[config.mk]
export PLATFORM = asap7
export DESIGN_NAME = xm_tx_frame_arb
export DESIGN_NICKNAME = d
export VERILOG_FILES = /design/src/rtl/xm_tx_frame_arb.sv
export SDC_FILE = /design/constraint.sdc
export NUM_CORES = 1
export LEC_CHECK = 0
export BUFFER_PORTS_ARGS = -buffer_cell BUFx2_ASAP7_75t_R
export CAP_MARGIN = 0
export CORE_MARGIN = 0.5
export CORE_UTILIZATION = 35
export CORNER = WC
export CTS_CLUSTER_SIZE = 14
export DETAILED_ROUTE_END_ITERATION = 10
export GPL_ROUTABILITY_DRIVEN = 0
export SYNTH_ARGS = -nofsm -noshare
export SYNTH_HDL_FRONTEND = slang
export SYNTH_SLANG_ARGS = --single-unit
[constraint.sdc]
# times in ps, capacitances in fF
create_clock -name tx_user_clk_i -period 1460 [get_ports tx_user_clk_i]
set_clock_uncertainty 10 [all_clocks]
set_input_delay 292 -clock tx_user_clk_i [delete_from_list [all_inputs] [get_ports tx_user_clk_i]]
set_output_delay 292 -clock tx_user_clk_i [all_outputs]
set_load 2 [all_outputs]
[src/rtl/xm_tx_frame_arb.sv]
// xm_tx_frame_arb: whole-frame round-robin arbiter onto one teng_mac TX lane.
// Define XM_TX_ARB_PRIO_EN to give source 0 strict priority over the rest.
module xm_tx_frame_arb #(
  parameter int NUM_SRC    = 4,
  parameter int ID_FIFO_AW = 3
) (
  input  logic                   tx_user_clk_i,
  input  logic                   tx_user_rst_n_i,
  input  logic                   link_up_i,
  input  logic [NUM_SRC*32-1:0]  s_tx_data_i,
  input  logic [NUM_SRC*2-1:0]   s_tx_vldb_i,
  input  logic [NUM_SRC-1:0]     s_tx_valid_i,
  output logic [NUM_SRC-1:0]     s_tx_ready_o,
  input  logic [NUM_SRC-1:0]     s_tx_last_i,
  input  logic [NUM_SRC-1:0]     s_tx_user_i,
  output logic [NUM_SRC-1:0]     s_tx_status_o,
  output logic [NUM_SRC-1:0]     s_tx_rsp_valid_o,
  output logic [31:0]            m_tx_data_o,
  output logic [1:0]             m_tx_vldb_o,
  output logic                   m_tx_valid_o,
  input  logic                   m_tx_ready_i,
  output logic                   m_tx_last_o,
  output logic                   m_tx_user_o,
  input  logic                   m_tx_status_i,
  input  logic                   m_tx_rsp_valid_i,
  output logic [NUM_SRC-1:0]     grant_o,
  output logic                   orphan_rsp_o
);

  localparam int IW    = (NUM_SRC > 1) ? $clog2(NUM_SRC) : 1;
  localparam int DEPTH = 1 << ID_FIFO_AW;

  typedef enum logic {ST_IDLE, ST_XFER} state_t;

  state_t                r_state;
  state_t                w_state_nxt;
  logic [NUM_SRC-1:0]    r_grant;
  logic [NUM_SRC-1:0]    w_grant_nxt;
  logic [IW-1:0]         r_gidx;
  logic [IW-1:0]         w_gidx_nxt;
  logic [IW-1:0]         r_rr_ptr;
  logic [IW-1:0]         w_rr_ptr_nxt;
  logic [IW-1:0]         w_gidx_inc;

  logic [IW-1:0]         r_fifo [DEPTH];
  logic [ID_FIFO_AW-1:0] r_wp;
  logic [ID_FIFO_AW-1:0] r_rp;
  logic [ID_FIFO_AW:0]   r_cnt;
  logic                  w_full;
  logic                  w_empty;
  logic                  w_push;
  logic                  w_pop;
  logic                  w_orphan;

  logic [NUM_SRC-1:0]    r_rsp_valid;
  logic [NUM_SRC-1:0]    r_status;
  logic                  r_orphan;

  logic [NUM_SRC-1:0]    w_req;
  logic                  w_found;
  logic [IW-1:0]         w_pick;
  logic                  w_start;
  logic                  w_beat;
  logic                  w_last_beat;

  function automatic logic [IW-1:0] f_wrap(input logic [IW:0] v);
    if (v >= (IW+1)'(NUM_SRC)) begin
      return IW'(v - (IW+1)'(NUM_SRC));
    end
    return v[IW-1:0];
  endfunction

  assign w_full  = r_cnt[ID_FIFO_AW];
  assign w_empty = (r_cnt == '0);

  // first requester at or after rr_ptr, cyclic
  always_comb begin
    w_req = s_tx_valid_i;
`ifdef XM_TX_ARB_PRIO_EN
    w_req[0] = 1'b0;
`endif
    w_found = 1'b0;
    w_pick  = '0;
    for (int i = 0; i < NUM_SRC; i++) begin
      if (!w_found &&
          w_req[f_wrap({1'b0, r_rr_ptr} + (IW+1)'(i))]) begin
        w_found = 1'b1;
        w_pick  = f_wrap({1'b0, r_rr_ptr} + (IW+1)'(i));
      end
    end
`ifdef XM_TX_ARB_PRIO_EN
    if (s_tx_valid_i[0]) begin
      w_found = 1'b1;
      w_pick  = '0;
    end
`endif
  end

  assign w_start = (r_state == ST_IDLE) && link_up_i &&
                   !w_full && w_found;

  always_comb begin
    m_tx_data_o  = s_tx_data_i[32*r_gidx +: 32];
    m_tx_vldb_o  = s_tx_vldb_i[2*r_gidx +: 2];
    m_tx_last_o  = s_tx_last_i[r_gidx];
    m_tx_user_o  = s_tx_user_i[r_gidx];
    m_tx_valid_o = (r_state == ST_XFER) && s_tx_valid_i[r_gidx];
    s_tx_ready_o = '0;
    if (r_state == ST_XFER && m_tx_ready_i) begin
      s_tx_ready_o = r_grant;
    end
  end

  assign w_beat      = m_tx_valid_o && m_tx_ready_i;
  assign w_last_beat = w_beat && m_tx_last_o;
  assign w_gidx_inc  = f_wrap({1'b0, r_gidx} + (IW+1)'(1));

  always_comb begin
    w_state_nxt  = r_state;
    w_grant_nxt  = r_grant;
    w_gidx_nxt   = r_gidx;
    w_rr_ptr_nxt = r_rr_ptr;
    case (r_state)
      ST_IDLE: begin
        if (w_start) begin
          w_state_nxt = ST_XFER;
          w_grant_nxt = NUM_SRC'(1) << w_pick;
          w_gidx_nxt  = w_pick;
        end
      end
      ST_XFER: begin
        if (w_last_beat) begin
          w_state_nxt = ST_IDLE;
          w_grant_nxt = '0;
`ifdef XM_TX_ARB_PRIO_EN
          if (r_gidx != '0) begin
            w_rr_ptr_nxt = w_gidx_inc;
          end
`else
          w_rr_ptr_nxt = w_gidx_inc;
`endif
        end
      end
      default: w_state_nxt = ST_IDLE;
    endcase
  end

  always_ff @(posedge tx_user_clk_i or negedge tx_user_rst_n_i) begin
    if (!tx_user_rst_n_i) begin
      r_state  <= ST_IDLE;
      r_grant  <= '0;
      r_gidx   <= '0;
      r_rr_ptr <= '0;
    end else begin
      r_state  <= w_state_nxt;
      r_grant  <= w_grant_nxt;
      r_gidx   <= w_gidx_nxt;
      r_rr_ptr <= w_rr_ptr_nxt;
    end
  end

  // a response arriving with the FIFO empty is never matched to a same-cycle push
  assign w_push   = w_last_beat;
  assign w_pop    = m_tx_rsp_valid_i && !w_empty;
  assign w_orphan = m_tx_rsp_valid_i && w_empty;

  always_ff @(posedge tx_user_clk_i or negedge tx_user_rst_n_i) begin
    if (!tx_user_rst_n_i) begin
      for (int i = 0; i < DEPTH; i++) begin
        r_fifo[i] <= '0;
      end
      r_wp  <= '0;
      r_rp  <= '0;
      r_cnt <= '0;
    end else begin
      if (w_push) begin
        r_fifo[r_wp] <= r_gidx;
        r_wp         <= r_wp + 1'b1;
      end
      if (w_pop) begin
        r_rp <= r_rp + 1'b1;
      end
      case ({w_push, w_pop})
        2'b10:   r_cnt <= r_cnt + 1'b1;
        2'b01:   r_cnt <= r_cnt - 1'b1;
        default: r_cnt <= r_cnt;
      endcase
    end
  end

  always_ff @(posedge tx_user_clk_i or negedge tx_user_rst_n_i) begin
    if (!tx_user_rst_n_i) begin
      r_rsp_valid <= '0;
      r_status    <= '0;
      r_orphan    <= 1'b0;
    end else begin
      r_rsp_valid <= '0;
      r_status    <= '0;
      if (w_pop) begin
        r_rsp_valid[r_fifo[r_rp]] <= 1'b1;
        r_status[r_fifo[r_rp]]    <= m_tx_status_i;
      end
      if (w_orphan) begin
        r_orphan <= 1'b1;
      end
    end
  end

  assign s_tx_rsp_valid_o = r_rsp_valid;
  assign s_tx_status_o    = r_status;
  assign grant_o          = r_grant;
  assign orphan_rsp_o     = r_orphan;

endmodule

==> results.ini, run 1 <==
[outcome]
status = finished clean

[floorplan]
start_util_pct = 35.7
ios = 208
die_h_um = 13.6
fp.dieArea_um2 = 186
core_um2 = 156
die_w_um = 13.6
num_rows = 46

[power_and_ir_drop]
seqPwrFrac_pct = 21.0
p_switching_mw = 0.105
p_comb_share_pct = 73.0
p_per_area_nw_per_um2 = 3480
ir_worst_vdd_mv = 0.792
leakage_nw = 782
p_sw_share_pct = 40.9
internal_power_mw = 0.151
clkPwrFrac_pct = 6.0

[grt]
grt_max_degree = 84
grtUsageTotal_pct = 9.72
grt_remaining_overflow = 0
grt_pass1_wl_mm = 2.29
grt_pass1_vias = 4940

[cts]
clock_latency_ps = 83
clock_path_buffers = 2
cts_resized = 0
ctsHoldBuffers = 0
cts_num_sinks = 44
htree_levels = 2
root_buffer = BUFx4
post-cts-setup-buffers = 0
clk_pin_slew_ps = 41
cts_tree = built
cts_buffers = 5

[placed_design]
place_area_um2 = 73.1
port_buffers = 207
dp.final_hpwl_mm = 1.17
dp.cells = 794

[yosys]
syn_inst = 481
ys_ff_latch = 44
synth_cell_types = 29
synth_area_um2 = 55.8
yosys_warnings = 1
yosysSeqAreaShare_pct = 29.9
syn_area_per_cell_um2 = 0.116

[sta]
tns_ps = 0
rsz0062_at_grt = false
final-setup-viol-count = 0
fin_crit_sh_pct = 67.7
slew_viol_final = 0
hold_violations = 0
period_minus_slack_ps = 988
tightest_slew_ps = 248
maxSlewHeadroom_pct = 22.5
fmax_mhz = 1010

[route]
dr.pass1.iters = 3
routed_via_density = 6.23
routed_wl_mm = 1.45
ant_nets = 0
dr_wl_m4_um = 217
drc = 0
m3_length_um = 629
m2Wirelength_um = 478
wl_per_cell_um = 1.81
num_vias = 4996
drt_iter0_markers = 156

[setup_path]
cpMostUsedCell = BUFx2
required_ps = 1158
start_kind = flop
cp_slowest_cell = BUFx2
cp-startpoint = r_gidx[0]
path_class = flop to primary output
crit_chain = BUFx5 -> INVx3 -> BUFx2 -> AO21x1 -> OR2x2 -> OA21x2 -> BUFx2
max_stage_delay_ps = 130
crit_path_end_kind = primary output
crit_arrival_ps = 686
critPathMaxFanout = 83
r2r-start = r_gidx[1]

[finish]
drive_gt1_share_pct = 57.9
layout-area-overhead-vs-synth_pct = 32.4
final_common_cell = BUFx2
finalNetCount = 864
final_cell_mix = 210 x BUFx2, 76 x AND2x2, 75 x AO21x1
design_area_um2 = 73.9
antenna_cells = 0
finalNonFillerCells = 802

[hold_path]
hp-start = grant_o[0]
hold_path.class = flop to flop

[flow_run]
drv_cap = 0

-- path summary, 6_finish.rpt --
| kind | endpoint | slack, ps | depth (start not counted) |
|---|---|---|---|
| setup / recovery | m_tx_data_o[22] | 472 | 7 |
| hold / removal | grant_o[0] | 74 | 1 |
| setup reg to reg | r_cnt[2] | 709 | 8 |
| hold reg to reg | grant_o[0] | 74 | 1 |
| max in group asynchronous | r_rr_ptr[0] | 1072 | 2 |
| min in group asynchronous | r_rp[1] | 206 | 1 |
-- layout make-up --
class                      count  area (um2)
tie                           44        1.92
clock inverter                 3       0.277
clock buffer                   5       0.510
sequential                    44        16.7
multi-input combinational    362        34.6
tap                           92        2.68
timing repair buffer         211        15.4
fill                         883        82.3
inverter                      41        1.84
-- per-stage QoR --
stage / total power [mW] / utilization [%] / setup slack [ps] / hold WS (ps)
2_1_floorplan: 0.207 / - / 728 / 69.0
3_3_place_gp: 0.242 / 46.8 / 605 / 73.2
3_5_place_dp: 0.243 / 46.8 / 593 / 73.9
4_1_cts: 0.259 / 47.3 / 492 / 74.8
5_1_grt: 0.270 / 47.3 / 435 / 77.2
6_report: 0.258 / 47.3 / 472 / 74.3
-- state kept, by name (all words and copies together) (netlist names) --
name / count
s_tx_status_o: 4
r_rp: 3
r_state: 1
r_fifo: 16
grant_o: 4
r_rr_ptr: 2
orphan_rsp_o: 1
r_gidx: 2
r_wp: 3
r_cnt: 4
s_tx_rsp_valid_o: 4
-- cells by family (layout without fill, tap and decap cells) --
family / Yosys count / count (layout) / share of synthesized area, %
xor gates and xnor gates: 8 / 8 / 2.30
DFF: 44 / 44 / 29.9
AOI/OAI and AO/OA: 163 / 163 / 29.2
other: 1 / 44 / 0.0784
and+or+nand+nor: 190 / 190 / 30.1
buffers and inverters: 74 / 260 / 8.07
adders and majority gates: 1 / 1 / 0.366
-- power groups by stage --
| stage | Sequential, mW | Clock (mW) | Combinational (mW) |
|---|---|---|---|
| global route | 0.0551 | 0.0169 | 0.198 |
| finish | 0.0541 | 0.0156 | 0.188 |
| detailed placement | 0.0548 | 0 | 0.188 |
| floorplan | 0.0520 | 0 | 0.155 |
| CTS | 0.0541 | 0.0160 | 0.189 |
| global placement | 0.0548 | 0 | 0.187 |
-- metal layers --
metal  part of all wire, %  up-vias  global-route usage, %
M1                       -     2013                      -
M2                      33     2480                   19.4
M3                      43      374                   17.5
M4                      15      127                   6.29
M5                     8.5        2                   4.93
M6                       0        0                      0
M7                       0        -                      0
-- critical path, delay by kind of cell, from the launching register on --
family                 cells  cell delay (ps)
buffers and inverters      4              354
DFF                        1               92
and+or+nand+nor            1               28
AOI/OAI and AO/OA          2               81
-- Yosys cell counts (all sizes together) --
library cell,n,share of area [%]
AND2,76,12
AO21,75,12
OA21,54,9.9
DFFASRHQN,44,30
INV,41,3.2
OR2,39,6.1
BUF,33,4.9
NAND2,26,4.1
OR3,16,2.5
OA211,12,2.5
AND3,11,1.7
NOR2,11,1.7
AOI21,9,1.9
AND4,7,1.3
XNOR2,7,2.0
OAI21,6,1.3
AO221,2,0.52
AOI22,2,0.52
OR4,2,0.37
AND5,1,0.21
AO22,1,0.24
AO31,1,0.42
AO32,1,0.21
FA,1,0.37
OR5,1,0.21
TIEHI,1,0.078
XOR2,1,0.29
No activity file was read; power rests on OpenSTA's default activity.
==> inputs of run 2 (changes only) <==
--- a/config.mk
+++ b/config.mk
@@ -5,6 +5,7 @@
 export SDC_FILE = /design/constraint.sdc
 export NUM_CORES = 1
 export LEC_CHECK = 0
+export ABC_AREA = 1
 export BUFFER_PORTS_ARGS = -buffer_cell BUFx2_ASAP7_75t_R
 export CAP_MARGIN = 0
 export CORE_MARGIN = 0.5
==> constraint.sdc (replaced) <==
# times in ps, capacitances in fF
create_clock -name tx_user_clk_i -period 901 [get_ports tx_user_clk_i]
set_clock_uncertainty 10 [all_clocks]
set_input_delay 180.2 -clock tx_user_clk_i [delete_from_list [all_inputs] [get_ports tx_user_clk_i]]
set_output_delay 180.2 -clock tx_user_clk_i [all_outputs]
set_load 2 [all_outputs]
==> results.ini, run 2 <==
[outcome]
status = finished clean

[finish]
final_common_cell = BUFx2
largest_reg_flops = 16  ; unchanged
layout-area-overhead-vs-synth_pct = 29.6
drive_gt1_share_pct = 47.7  ; -10 points
largest_register = r_fifo
finalNetCount = 912  ; +5.6%
final_cell_mix = 209 x BUFx2, 56 x INVx1, 55 x OAI21x1
seqCellArea_um2 = 16.7  ; unchanged
antenna_cells = 0  ; unchanged
nFillCells = 963  ; +9.1%
multi_input_area_um2 = 40.1  ; +16%

[grt]
grt_max_degree = 85  ; +1.2%
grt_pass1_wl_mm = 2.56  ; +12%
grtUsageTotal_pct = 9.32  ; -0.39 points
grt_remaining_overflow = 0  ; unchanged
grt_pass1_vias = 5178  ; +4.8%

[floorplan]
die_w_um = 14.3  ; +5.0%
fp.dieArea_um2 = 205  ; +10%
core_um2 = 175  ; +12%
die_h_um = 14.3  ; +5.0%
start_util_pct = 35.4  ; -0.29 points
ios = 208  ; unchanged
num_rows = 49  ; +6.5%

[yosys]
synth_area_um2 = 62.0  ; +11%
synth-main-ff-cell = DFFASRHQNx1
synth_cell_types = 28  ; -3.4%
syn_inst = 526  ; +9.4%
synthArstFlopShare_pct = 100  ; unchanged
yosysMostFrequentCell = INVx1
syn_area_per_cell_um2 = 0.118  ; +1.6%
yosys_warnings = 1  ; unchanged
yosysSeqAreaShare_pct = 26.9  ; -3.0 points
yosysTopAreaCell = DFFASRHQNx1
ys_top_cells_by_area = DFFASRHQNx1 27%, OAI21x1 10%, AO22x1 7.4%, AO21x1 7.1%, OA21x2 6.9%
synth_common_cells = 56 x INVx1, 55 x OAI21x1, 50 x AO21x1, 44 x DFFASRHQNx1, 44 x NOR2x1
synth_top_area_share_pct = 26.9  ; -3.0 points
ys_ff_latch = 44  ; unchanged

[route]
drt_iter0_markers = 164  ; +5.1%
routed_wl_mm = 1.58  ; +9.0%
wl_per_cell_um = 1.85  ; +2.2%
routed_via_density = 6.30  ; +1.1%
num_vias = 5383  ; +7.7%
drc = 0  ; unchanged
ant_nets = 0  ; unchanged
dr.pass1.iters = 4  ; +1

[placed_design]
port_buffers = 207  ; unchanged
dp.final_hpwl_mm = 1.25  ; +6.2%

[setup_path]
crit_arrival_ps = 542  ; -144 ps
crit_path_end_kind = primary output
ff2ff_setup_slack_ps = 266  ; -443 ps
required_ps = 711  ; -447 ps
path_class = flop to primary output
critPathMaxFanout = 76  ; -8.4%
start_kind = flop

[cts]
cts_buffers = 5  ; unchanged
htree_levels = 2  ; unchanged
clk_pin_slew_ps = 37  ; -4 ps
cts_tree = built
ctsHoldBuffers = 0  ; unchanged
clock_latency_ps = 82  ; about the same
post-cts-setup-buffers = 0  ; unchanged
cts_resized = 0  ; unchanged
clock_path_buffers = 2  ; unchanged
root_buffer = BUFx4
cts_num_sinks = 44  ; unchanged

[flow_run]
drv_cap = 0  ; unchanged

[sta]
final-setup-viol-count = 0  ; unchanged
whs_ps = 82.6  ; +8.22 ps
tightest_slew_ps = 263  ; +15.3 ps
fmax_mhz = 1370
maxSlewHeadroom_pct = 17.7  ; -4.8 points
period_minus_slack_ps = 732
fin_crit_sh_pct = 81.3
tns_ps = 0  ; unchanged
hold_violations = 0  ; unchanged
slew_viol_final = 0  ; unchanged
rsz0062_at_grt = false

[power_and_ir_drop]
ir_worst_vdd_mv = 2.13  ; +170%
leakage_nw = 803  ; +2.6%
p_per_area_nw_per_um2 = 5250  ; +51%

[hold_path]
hold_path.class = flop to flop

run 2: changes by cell type in the layout (fill, tap and decap cells not counted), moves of 8 or more:
cell     before  now
AO21x1       75   50
AND2x2       76   43
OAI21x1       6   55
OA211x2      12    0
AO22x1        1   35
INVx1        39   56
AND3x1       11    1
NAND2x1      26   34
NOR2x1       11   44
XOR2x2        1   10
OA21x2       54   42
run 2: cell families (layout without fill, tap and decap cells):
logic type,after synthesis,count (layout),share of synthesized area [%]
AO/OA/AOI/OAI,194,194,34.0
AND/OR/NAND/NOR,184,184,27.4
buffers and inverters,91,279,8.44
flip-flops,44,44,26.9
XOR/XNOR,11,11,2.85
adder cells (fa/ha/maj),1,1,0.329
other,1,44,0.0705
run 2: critical path: stages (launching register included):
cell         delay (ps)
DFFASRHQNx1         109
INVx3               126
AO21x1               66
NOR2x1               23
NOR2x1               55
NOR2x1               32
BUFx2                41
run 2: cell type report:
class                   instances  share of cell area [%]
inverters                      61                    3.43
repair buffers                211                    19.2
flip-flops and latches         44                    20.8
clock buffers                   5                   0.635
well taps                      98                    3.56
multi-input cells             390                    49.8
clock inverters                 2                   0.181
tie cells                      44                    2.39
run 2: routing by layer:
layer	track usage [%]	up-vias	wire length, um
M7	0	-	0
M6	0	2	0
M5	2.27	2	79
M4	2.93	108	189
M3	18.3	335	721
M2	22.0	2785	588
M1	-	2151	-
run 2: power by group:
part           internal [mW]  switching [mW]
clock                0.00863          0.0146
combinational          0.145           0.168
sequential            0.0663          0.0181
run 2: worst paths after layout:
kind                            cells after the start             from      endpoint
worst max register to register                      8        r_gidx[1]       r_wp[2]
worst min-delay path                                1         r_cnt[1]      r_cnt[1]
min in group asynchronous                           1  tx_user_rst_n_i       r_rp[1]
worst min register to register                      1         r_cnt[1]      r_cnt[1]
worst max-delay path                                6        r_gidx[1]  m_tx_valid_o
max in group asynchronous                           2  tx_user_rst_n_i     r_fifo[3]
run 2: metrics by stage:
step | util [%] | std cells | worst slack [ps] | power [mW] | area (um2)
floorplan | - | 569 | 356 | 0.344 | 63.9
global placement | 45.5 | 848 | 264 | 0.398 | 79.7
detailed placement | 45.5 | 848 | 264 | 0.401 | 79.7
CTS | 45.9 | 855 | 168 | 0.424 | 80.4
global route | 45.9 | 855 | 139 | 0.442 | 80.4
finish | 45.9 | 855 | 169 | 0.422 | 80.4
==> inputs of run 3 (changes only) <==
==> constraint.sdc (replaced) <==
# times in ps, capacitances in fF
create_clock -name tx_user_clk_i -period 620 [get_ports tx_user_clk_i]
set_clock_uncertainty 10 [all_clocks]
set_input_delay 124 -clock tx_user_clk_i [delete_from_list [all_inputs] [get_ports tx_user_clk_i]]
set_output_delay 124 -clock tx_user_clk_i [all_outputs]
set_load 2 [all_outputs]
==> results.ini, run 3 (same netlist as run 2, synthesis figures left out) <==
[sta]
fin_crit_sh_pct = 96.9
tightest_slew_ps = 250  ; -13.7 ps
maxSlewHeadroom_pct = 21.9  ; +4.3 points
setup_slack_ps = 19.0  ; -150 ps
fmax_mhz = 1660
final-setup-viol-count = 0  ; unchanged
tns_ps = 0  ; unchanged
hold_violations = 0  ; unchanged
period_minus_slack_ps = 601
slew_viol_final = 0  ; unchanged
rsz0062_at_grt = false

[cts]
cts_buffers = 5  ; unchanged
htree_levels = 2  ; unchanged
root_buffer = BUFx4
cts_tree = built
clk_pin_slew_ps = 39  ; +2 ps
clock_latency_ps = 82  ; about the same
clock_path_buffers = 2  ; unchanged
post-cts-setup-buffers = 0  ; unchanged
ctsHoldBuffers = 0  ; unchanged
cts_num_sinks = 44  ; unchanged

[setup_path]
path_buf_inv = 3  ; +1
required_ps = 486  ; -225 ps
cp_top_family = buffers and inverters
crit_path_end_kind = primary output
path_class = flop to primary output
critPathMaxFanout = 56  ; -26%
start_kind = flop
max_stage_delay_ps = 116  ; -10 ps
crit_arrival_ps = 467  ; -75 ps
cp_slowest_cell = DFFASRHQNx1
crit_chain = INVx3 -> BUFx6f -> OR2x2 -> AO22x1 -> BUFx2

[finish]
finalNetCount = 917  ; +0.55%
final_common_cell = BUFx2
nFillCells = 987  ; +2.5%
antenna_cells = 0  ; unchanged
drive_gt1_share_pct = 48.1  ; +0.41 points
largest_reg_flops = 16  ; unchanged
final_cell_mix = 214 x BUFx2, 56 x INVx1, 55 x OAI21x1
layout-area-overhead-vs-synth_pct = 30.8
largest_register = r_fifo

[floorplan]
start_util_pct = 35.4  ; unchanged
die_w_um = 14.3  ; unchanged
num_rows = 49  ; unchanged
ios = 208  ; unchanged
core_um2 = 175  ; unchanged
fp.dieArea_um2 = 205  ; unchanged
die_h_um = 14.3  ; unchanged

[route]
wl_per_cell_um = 1.87  ; +1.3%
dr.pass1.iters = 3  ; -1
ant_nets = 0  ; unchanged
drt_iter0_markers = 112  ; -32%
drc = 0  ; unchanged
routed_via_density = 6.41  ; +1.7%
routed_wl_mm = 1.61  ; +2.0%
num_vias = 5515  ; +2.5%

[placed_design]
pre_cts_ws_ps = 24.5  ; -240 ps
dp.final_hpwl_mm = 1.28  ; +2.5%
port_buffers = 207  ; unchanged

[grt]
grtUsageTotal_pct = 9.40  ; +0.073 points
grt_remaining_overflow = 0  ; unchanged
grt_pass1_wl_mm = 2.57  ; +0.51%
grt_max_degree = 85  ; unchanged
grt_pass1_vias = 5304  ; +2.4%

[power_and_ir_drop]
p_per_area_nw_per_um2 = 7650  ; +46%
leakage_nw = 816  ; +1.6%
ir_worst_vdd_mv = 2.51  ; +18%

[outcome]
status = finished clean

[flow_run]
drv_cap = 0  ; unchanged

[hold_path]
hold_path.class = input port to flop

run 3: layer usage:
layer	GRT usage, %	wire (um)
M4	2.87	193
M3	19.0	766
M6	0	0
M2	20.7	551
M7	0	0
M5	3.11	98
run 3: worst paths after layout:
kind	startpoint	end	slack, ps	depth (start not counted)
setup / recovery	r_gidx[1]	m_tx_data_o[8]	19	5
hold / removal	m_tx_status_i	s_tx_status_o[3]	58	2
setup reg to reg	r_gidx[1]	r_cnt[2]	42	10
hold reg to reg	r_cnt[1]	r_cnt[1]	83	1
max in group asynchronous	tx_user_rst_n_i	r_fifo[14]	374	2
min in group asynchronous	tx_user_rst_n_i	grant_o[3]	74	1
run 3: cell type report:
class	count	area [um2]	share of cell area, %
inverters	61	2.76	3.40
well taps	98	2.86	3.52
repair buffers	216	16.0	19.7
clock inverters	1	0.0875	0.108
multi-input cells	390	40.1	49.4
clock buffers	7	0.758	0.935
flip-flops and latches	44	16.7	20.6
tie cells	44	1.92	2.37
run 3: power breakdown:
group / switching (mW) / internal [mW] / total [mW]
clock: 0.0214 / 0.0175 / 0.0390
sequential: 0.0226 / 0.0963 / 0.119
combinational: 0.249 / 0.212 / 0.462
total: 0.293 / 0.326 / 0.620
run 3: metrics by stage:
step	power (mW)	utilization, %	area [um2]	hold slack, ps	instances
3_5_place_dp	0.584	45.8	80.1	85.0	853
4_1_cts	0.623	46.3	81.0	56.3	861
2_1_floorplan	0.499	-	63.9	76.8	569
6_report	0.620	46.3	81.1	57.8	861
3_3_place_gp	0.581	45.8	80.1	80.9	853
5_1_grt	0.648	46.3	81.1	54.9	861
run 3: repair_timing:
item | in CTS | in global routing
gates resized for setup | 3 | 4
endpoints found under the setup margin | 28 | 28
endpoints found under the hold margin | 0 | 0
run 3: worst register-to-register path: cells and delay by family (launching register included):
family	cells	stage delay [ps]
buffers and inverters	2	108
DFF	1	116
adders and majority gates	1	50
AOI/OAI and AO/OA	4	158
and+or+nand+nor	2	64
xor gates and xnor gates	1	50
